**src/rtl/issue_scheduler_pkg.sv**
```systemverilog
// Shared types for the dual-issue scheduler: decoded issue info and stage trackers.
// Register width is fixed here so the decoder and scheduler agree on packing.
package issue_scheduler_pkg;

  localparam int REG_ADDR_W = 5;

  typedef logic [REG_ADDR_W-1:0] reg_idx_t;

  typedef struct packed {
    reg_idx_t rs1;
    reg_idx_t rs2;
    reg_idx_t rd;
    logic     wen;
    logic     long;    // load, mul/div, CSR read: forwardable from WB only
    logic     mem;
    logic     branch;
    logic     serial;
  } issue_info_t;

  typedef struct packed {
    logic     valid;
    reg_idx_t rd;
    logic     long;
  } trk_t;

  // Only real register writes are tracked; r0 and non-writers never create hazards.
  function automatic trk_t mk_trk(input issue_info_t inst, input logic issued);
    trk_t t;
    t.valid = issued & inst.wen & (inst.rd != '0);
    t.rd    = inst.rd;
    t.long  = inst.long;
    return t;
  endfunction

endpackage

```
**src/rtl/issue_scheduler_reg_hazard_chk.sv**
```systemverilog
// Source-operand hazard check against the EX/M1 trackers; purely combinational.
// Only long-latency producers block, since ALU results forward from M1.
module reg_hazard_chk
  import issue_scheduler_pkg::*;
(
  input  reg_idx_t   src_i,
  input  trk_t [3:0] trk_i,
  output logic       blocked_o
);

  always_comb begin
    blocked_o = 1'b0;
    for (int i = 0; i < 4; i++) begin
      if ((src_i != '0) && trk_i[i].valid && trk_i[i].long && (trk_i[i].rd == src_i)) begin
        blocked_o = 1'b1;
      end
    end
  end

endmodule

```
**src/rtl/issue_scheduler.sv**
```systemverilog
// In-order dual-issue controller: issue_num_o is combinational, EX/M1 trackers update each edge.
// mem_stall_i freezes all state and issues nothing; the front end re-presents unconsumed slots.
module issue_scheduler
  import issue_scheduler_pkg::*;
#(
  parameter bit DUAL_EN = 1'b1
) (
  input  logic              clk,
  input  logic              rst_n,
  input  issue_info_t [1:0] inst_i,
  input  logic [1:0]        inst_valid_i,
  input  logic              mem_stall_i,
  input  logic              flush_i,
  input  logic [1:0]        ex_kill_i,
  output logic [1:0]        issue_num_o,
  output logic              backend_stall_o,
  output logic [1:0]        ex_valid_o
);

  trk_t [1:0] ex_trk_q, ex_trk_d;
  trk_t [1:0] m1_trk_q, m1_trk_d;
  logic [1:0] ex_valid_q, ex_valid_d;

  trk_t [3:0] trk_all;
  logic [1:0] blk_rs1, blk_rs2;
  logic       pipe_busy;
  logic       intra_raw;
  logic       slot0_go, slot1_go;

  assign trk_all = {m1_trk_q, ex_trk_q};

  for (genvar s = 0; s < 2; s++) begin : g_slot
    reg_hazard_chk u_chk_rs1 (
      .src_i     (inst_i[s].rs1),
      .trk_i     (trk_all),
      .blocked_o (blk_rs1[s])
    );
    reg_hazard_chk u_chk_rs2 (
      .src_i     (inst_i[s].rs2),
      .trk_i     (trk_all),
      .blocked_o (blk_rs2[s])
    );
  end

  assign pipe_busy = ex_trk_q[0].valid | ex_trk_q[1].valid
                   | m1_trk_q[0].valid | m1_trk_q[1].valid;

  assign intra_raw = inst_i[0].wen && (inst_i[0].rd != '0)
                   && ((inst_i[0].rd == inst_i[1].rs1) || (inst_i[0].rd == inst_i[1].rs2));

  always_comb begin
    slot0_go = inst_valid_i[0] && !mem_stall_i && !flush_i
            && !blk_rs1[0] && !blk_rs2[0]
            && (!inst_i[0].serial || !pipe_busy);

    // A serial op in slot0 must go alone; a branch always closes its pair.
    slot1_go = slot0_go && DUAL_EN && inst_valid_i[1]
            && !blk_rs1[1] && !blk_rs2[1]
            && !intra_raw
            && !(inst_i[0].mem && inst_i[1].mem)
            && !inst_i[1].serial && !inst_i[0].serial
            && !inst_i[0].branch;

    issue_num_o = slot1_go ? 2'd2 : (slot0_go ? 2'd1 : 2'd0);
  end

  assign backend_stall_o = mem_stall_i | (inst_valid_i[0] & (issue_num_o == 2'd0));
  assign ex_valid_o      = ex_valid_q;

  always_comb begin
    ex_trk_d   = ex_trk_q;
    m1_trk_d   = m1_trk_q;
    ex_valid_d = ex_valid_q;
    if (!mem_stall_i) begin
      for (int i = 0; i < 2; i++) begin
        m1_trk_d[i]       = ex_trk_q[i];
        m1_trk_d[i].valid = ex_trk_q[i].valid & ~ex_kill_i[i];
      end
      ex_trk_d[0] = mk_trk(inst_i[0], slot0_go);
      ex_trk_d[1] = mk_trk(inst_i[1], slot1_go);
      ex_valid_d  = {slot1_go, slot0_go};
    end
  end

  always_ff @(posedge clk or negedge rst_n) begin
    if (!rst_n) begin
      ex_trk_q   <= '0;
      m1_trk_q   <= '0;
      ex_valid_q <= '0;
    end else begin
      ex_trk_q   <= ex_trk_d;
      m1_trk_q   <= m1_trk_d;
      ex_valid_q <= ex_valid_d;
    end
  end

endmodule

```
**config.mk**
```make
export PLATFORM = asap7
export DESIGN_NAME = issue_scheduler
export DESIGN_NICKNAME = d
export VERILOG_FILES = /design/src/rtl/issue_scheduler_pkg.sv /design/src/rtl/issue_scheduler_reg_hazard_chk.sv /design/src/rtl/issue_scheduler.sv
export SDC_FILE = /design/constraint.sdc
export NUM_CORES = 1
export LEC_CHECK = 0
export BUFFER_PORTS_ARGS = -buffer_cell BUFx4_ASAP7_75t_R
export CORE_MARGIN = 1
export CORE_UTILIZATION = 56
export CORNER = BC
export CTS_CLUSTER_DIAMETER = 50
export CTS_CLUSTER_SIZE = 16
export DETAILED_ROUTE_END_ITERATION = 8
export GPL_TIMING_DRIVEN = 0
export PLACE_DENSITY_LB_ADDON = 0.05
export SLEW_MARGIN = 30
export SYNTH_ARGS = -nofsm -noshare
export SYNTH_HDL_FRONTEND = slang
export SYNTH_SLANG_ARGS = --single-unit
```
**constraint.sdc**
```tcl
# times in ps, capacitances in fF
create_clock -name clk -period 360 [get_ports clk]
set_input_delay 36 -clock clk [delete_from_list [all_inputs] [get_ports clk]]
set_output_delay 36 -clock clk [all_outputs]
set_load 5 [all_outputs]
```
# Word level (Yosys, flattened, before mapping)
# Cells that the tools add are included.
# totals
ff_bits,30
input_bits,48
wordCells,147
# op_classes
eq_ne,18
mux,18
n_bitwise,13
n_reduce_logical,85
# op_table
cell,n
== test 5 bit,18
logical AND 1 bit,64
nonzero test 5 bit,6
2-to-1 mux 1 bit,17
zero test 1 bit,12
AND 1 bit,7
OR 1 bit,4
zero test 2 bit,1
logical OR 1 bit,2
2-to-1 mux 2 bit,1
inverter 1 bit,2

# Longest topological paths before layout
# depth
depth_word,24
depth_mapped,8

# Modules after synthesis
# Synthesis repeated with hierarchy kept, for this count alone.
# hier_totals
hier_cells,286
area_unflattened_um2,40.314
# by_module_without_submodules
module,n_inst,cells_each,area_per_inst_um2
issue_scheduler,1,158,22.409
reg_hazard_chk,4,32,4.476

# Worst setup path before layout
# OpenSTA, ideal clock, no wires.
# synth_timing
kind,reg-to-output
startpoint,register ex_trk_q[12] in the netlist's numbering
endpoint,output issue_num_o[1]
setup_slack_ps,120.5
arrival_ps,203.5
n_path_buf,1
stages_incl_launch_ff,8
cell_sequence,DFFASRHQNx1 -> XOR2x2 -> AND5x1 -> AO22x1 -> OR3x2 -> AOI221x1 -> AND2x2 -> BUFx2
# synth_between
elab_chain_len,18
elab_cells_between_ends,36
classes_between,eq/ne (4); mux (13); reduce/logical (19)
# synth_lines
item,line_no,source
start: declaration,issue_scheduler.sv:20,"trk_t [1:0] ex_trk_q, ex_trk_d;"
start signal: assignment,issue_scheduler.sv:91,ex_trk_q <= ex_trk_d;
== test 5 bit,issue_scheduler_reg_hazard_chk.sv:14,if ((src_i != '0) && trk_i[i].valid && trk_i[i].long && (trk_i[i].rd == src_i)) begin
logical AND 1 bit,issue_scheduler_reg_hazard_chk.sv:14,
2-to-1 mux 1 bit (3 in a row),issue_scheduler_reg_hazard_chk.sv:14,
zero test 1 bit,issue_scheduler.sv:53,&& !blk_rs1[0] && !blk_rs2[0]
logical AND 1 bit (2 in a row),issue_scheduler.sv:53,
logical AND 1 bit,issue_scheduler.sv:54,&& (!inst_i[0].serial || !pipe_busy);
logical AND 1 bit,issue_scheduler.sv:57,slot1_go = slot0_go && DUAL_EN && inst_valid_i[1]
logical AND 1 bit,issue_scheduler.sv:58,&& !blk_rs1[1] && !blk_rs2[1]
logical AND 1 bit *,issue_scheduler.sv:58,
logical AND 1 bit *,issue_scheduler.sv:59,&& !intra_raw
logical AND 1 bit *,issue_scheduler.sv:60,&& !(inst_i[0].mem && inst_i[1].mem)
logical AND 1 bit * (2 in a row),issue_scheduler.sv:61,&& !inst_i[1].serial && !inst_i[0].serial
logical AND 1 bit *,issue_scheduler.sv:62,&& !inst_i[0].branch;
net slot1_go,issue_scheduler.sv:28,"logic slot0_go, slot1_go;"
2-to-1 mux 2 bit *,issue_scheduler.sv:64,issue_num_o = slot1_go ? 2'd2 : (slot0_go ? 2'd1 : 2'd0);
end: declaration,issue_scheduler.sv:15,"output logic [1:0] issue_num_o,"
# The timed path passes the listed nets; every way through them passes the cells marked *.

# Worst setup path after layout
# Same ends and word-level chain as after synthesis.

==> results <==
- The mean post-synth cell area is 0.139 µm².
- The clock-pin slew reported for the worst setup and hold paths after clock tree synthesis is 20 ps.
- The number of cells produced by synthesis is between 300 and 400.
- Buffers placed on the I/O ports in this run total 33.
- The post-route netlist has between 50% and 60% of its cells at a drive strength greater than 1.
- For this design the static power due to leakage is between 30 and 40 nW.
- The number of DRC markers in iteration 0 is 100.
- The ratio of routed vias to standard cells is about 6.8.
- The number of global-route vias before repair is 2790.
- The number of violations of the max-capacitance limit is 0.
- The initial core utilization is 58.4%.
- The later pin in the worst-skew pair is clocked with a latency of 35 ps.
- In this run the power density over the cells is 7470 nW/µm².
- The first global-routing pass estimated 1440 µm of wire.
- The TritonCTS clock tree is built.
- The critical path goes through XOR2x2 > AND5x1 > AO22x1 > OR3x2 > AOI221x1 > AND2x2 > BUFx2 > BUFx4.
- Across all hold checks on the routed design, the worst slack comes to between 5 and 6 ps.
- Buffers inserted during clock tree synthesis total 5.
- Counting flops with an async set or reset pin after synthesis yields a share of 100%.
- For this run, the number of Yosys warnings is 1.
- Internal power comes to 0.246 mW.
- The largest fanout on the critical path is 5.
- After detailed routing, the wire length on M2 is 355 µm.
- The post-cts gate resize count is 0.
- The sequential group share of total power is between 30 and 40%.
- OpenSTA, run right after detailed placement, puts the worst setup slack at approximately 80 ps.
- The number of setup violations in the final report is 0.
- The routed wire length is around 930 µm.
- At the end of routability-driven placement, the weighted congestion stood at 0.581.
- The number of optimization iterations in the first detailed-route pass is 3.
- The final cell count without fillers is 434.
- Of the total power, the clock network draws 19.0%.
- In this run the number of H-tree levels came out at 2.
- The worst setup path is of the reg -> out kind.
- The maximum VDD drop is 2120 µV.
- The remaining antenna violation count after routing is 0.
- The share of total power consumed by net switching is about 33%.
- The synthesis-to-layout area growth is 16.5%.
- The highest clock rate is 3.11 GHz.
- After detailed placement, the total cell area comes to roughly 49 µm².
- The part of the cycle the worst path needs is around nine tenths.
- The vertical die dimension is 10.7 µm.
- The clock sink count is 30.
- The clock arrives with ~2.7 ps of skew.
- The buffer type at the clock tree root is BUFx2.
- The largest net degree at the start of global routing is 31.
- After routing, the total negative slack on setup checks comes to 0 ps.
- For this design the total switching power over the nets is 0.122 mW.
- The data arrival at the endpoint of the critical path is 286 ps.
- Counting distinct cell types in the post-synthesis netlist gives 36.
- The estimated wirelength of the detail-placed design is 711 µm.
- Row generation in the floorplan step produced 31 rows.
- The stage delay of the slowest cell on the critical path is 64 ps.
- The total area inside the core boundary comes to 72.3 µm².
- The post-route minimum period is approximately 320 ps.
- The overall die width is 10.7 µm.
- The number of nets in the layout is 421.
- Setup repair after global routing left no endpoint under its margin.
- The slowest stage of the critical path is the DFFASRHQNx1 cell.
- The die covers 114 µm².
- The DRC violation count after routing is 0.
- For the pin with the worst max-slew slack, the measured transition is 60.6 ps.
- The type of destination of the critical path is a primary output.
- The antenna diode instance count is 0.
- For the worst setup path, the data required time is 324 ps.
- The instance count after placement with tap cells included is 428.
- In the detailed route, the total length drawn on M4 is 95 µm.
- Detailed routing inserted a total of 2946 vias.
- The sequential share of the synthesized area is 26.9%.
- The mapped cell area is 42.3 µm².
- Of the total power, combinational logic draws approximately 48%.
- The worst hold path belongs to the class in -> async.
- The count of hold buffers inserted by post-cts repair is 0.
- The final-report hold violation count is 0.
- Together, buffers and inverters on the worst path number 2.
- The maximum clock insertion buffer count is 2.
- Measured against its own limit, the worst slew margin works out to 81.1%.
- The total global routing overflow is 0.
- The launching element type of the critical path is a register.
- The register-to-register setup slack is 130 ps.
- The M3 wire length is roughly 460 µm.
- After layout, the worst setup slack is 38.4 ps.
- During I/O placement, the number of pins put on the boundary was 53.
- The count of buffers added by post-CTS timing repair for setup is 0.
- In this run, synthesis produced a sequential element count of 30.
- Among cell families on the critical path, the largest total delay comes from simple AND/OR/NAND/NOR gates.
- After detailed routing, the average wire length per cell comes to 2.15 µm.
- The commonest register cell after synthesis is DFFASRHQNx1.
- The post-layout instance area is 49.3 µm².
- Across every metal layer, demand over resource in global routing totals 10.3%.
- The number of max-slew violations in the final report was 0.
- The run finished with clean final reports.
==> kinds of logic (layout without fill, tap and decap cells) <==
| family | after synthesis | count (layout) | share of synthesized area (%) |
|---|---|---|---|
| other | 1 | 30 | 0.103 |
| buffers and inverters | 58 | 97 | 11.1 |
| AO/OA/AOI/OAI | 66 | 66 | 18.0 |
| flip-flops | 30 | 30 | 26.9 |
| AND/OR/NAND/NOR | 82 | 82 | 18.3 |
| XOR/XNOR | 67 | 67 | 25.6 |
==> sequential cells by signal, summed over array words and instances (netlist names) <==
| register | flops |
|---|---|
| ex_trk_q | 14 |
| m1_trk_q | 14 |
| ex_valid_o | 2 |
==> worst register-to-register path, stage by stage (launching register included) <==
cell	delay (ps)
DFFASRHQNx1	64
XOR2x2	31
AND4x1	12
OA211x2	26
OR4x1	28
AOI221x1	29
AO32x1	27
==> routing by layer <==
metal  vias up  track usage, %  part of all wire (%)
M1        1128               -                     -
M2        1612            24.3                    38
M3         179            21.1                    49
M4          27            2.78                    10
M5           0            1.91                   2.6
M6           0               0                     0
M7           -               0                     0
==> synth_stat cells (all sizes together) (7+ instances only) <==
| cell type | count | share of area [%] |
|---|---|---|
| XOR2 | 62 | 24 |
| BUF | 37 | 8.9 |
| DFFASRHQN | 30 | 27 |
| OA21 | 22 | 5.3 |
| INV | 21 | 2.2 |
| NAND2 | 20 | 4.1 |
| AND4 | 14 | 3.4 |
| AO21 | 14 | 2.9 |
| AND2 | 13 | 2.7 |
| OA211 | 9 | 2.5 |
| NOR2 | 7 | 1.4 |
==> stage by stage <==
| step | util, % | power [mW] |
|---|---|---|
| after floorplan | - | 0.268 |
| after global placement | 67.4 | 0.298 |
| after detailed placement | 67.4 | 0.300 |
| after CTS | 68.1 | 0.368 |
| after global routing | 68.1 | 0.379 |
| final | 68.1 | 0.368 |
==> cells in the final DEF (no fill, tap or decap), drive strengths merged, types with 6 or more instances in the layout <==
| master | n |
|---|---|
| NAND2 | 20 |
| TIEHI | 30 |
| NOR2 | 7 |
| AND2 | 13 |
| AOI22 | 6 |
| INV | 21 |
| BUF | 76 |
| OR4 | 6 |
| OA21 | 22 |
| DFFASRHQN | 30 |
| OA211 | 9 |
| OR5 | 6 |
| AO21 | 14 |
| AND4 | 14 |
| XOR2 | 62 |
==> power by group through the flow <==
stage / Sequential (mW) / Clock (mW) / Combinational [mW]
6_report: 0.121 / 0.0699 / 0.177
5_1_grt: 0.121 / 0.0742 / 0.183
4_1_cts: 0.121 / 0.0702 / 0.177
3_5_place_dp: 0.123 / 0 / 0.176
3_3_place_gp: 0.123 / 0 / 0.175
2_1_floorplan: 0.121 / 0 / 0.147
==> area by class of cell <==
cell class | instances | area, µm²
Multi-Input combinational cell | 215 | 26.2
Fill cell | 402 | 23.1
Sequential cell | 30 | 11.4
Buffer | 37 | 3.78
Timing Repair Buffer | 33 | 3.37
Tap cell | 62 | 1.81
Tie cell | 30 | 1.31
Inverter | 21 | 0.919
Clock buffer | 6 | 0.539
==> path summary, 6_finish.rpt <==
path / start / depth (start not counted) / end
worst max register to register: ex_trk_q[4] / 6 / ex_trk_q[13]
max in group asynchronous: rst_n / 1 / ex_trk_q[12]
worst max-delay path: ex_trk_q[12] / 8 / issue_num_o[1]
worst min-delay path: rst_n / 1 / m1_trk_q[6]
min in group clk: inst_i[3] / 2 / ex_trk_q[0]
worst min register to register: m1_trk_q[6] / 1 / m1_trk_q[6]
No activity file was read; power rests on OpenSTA's default activity.
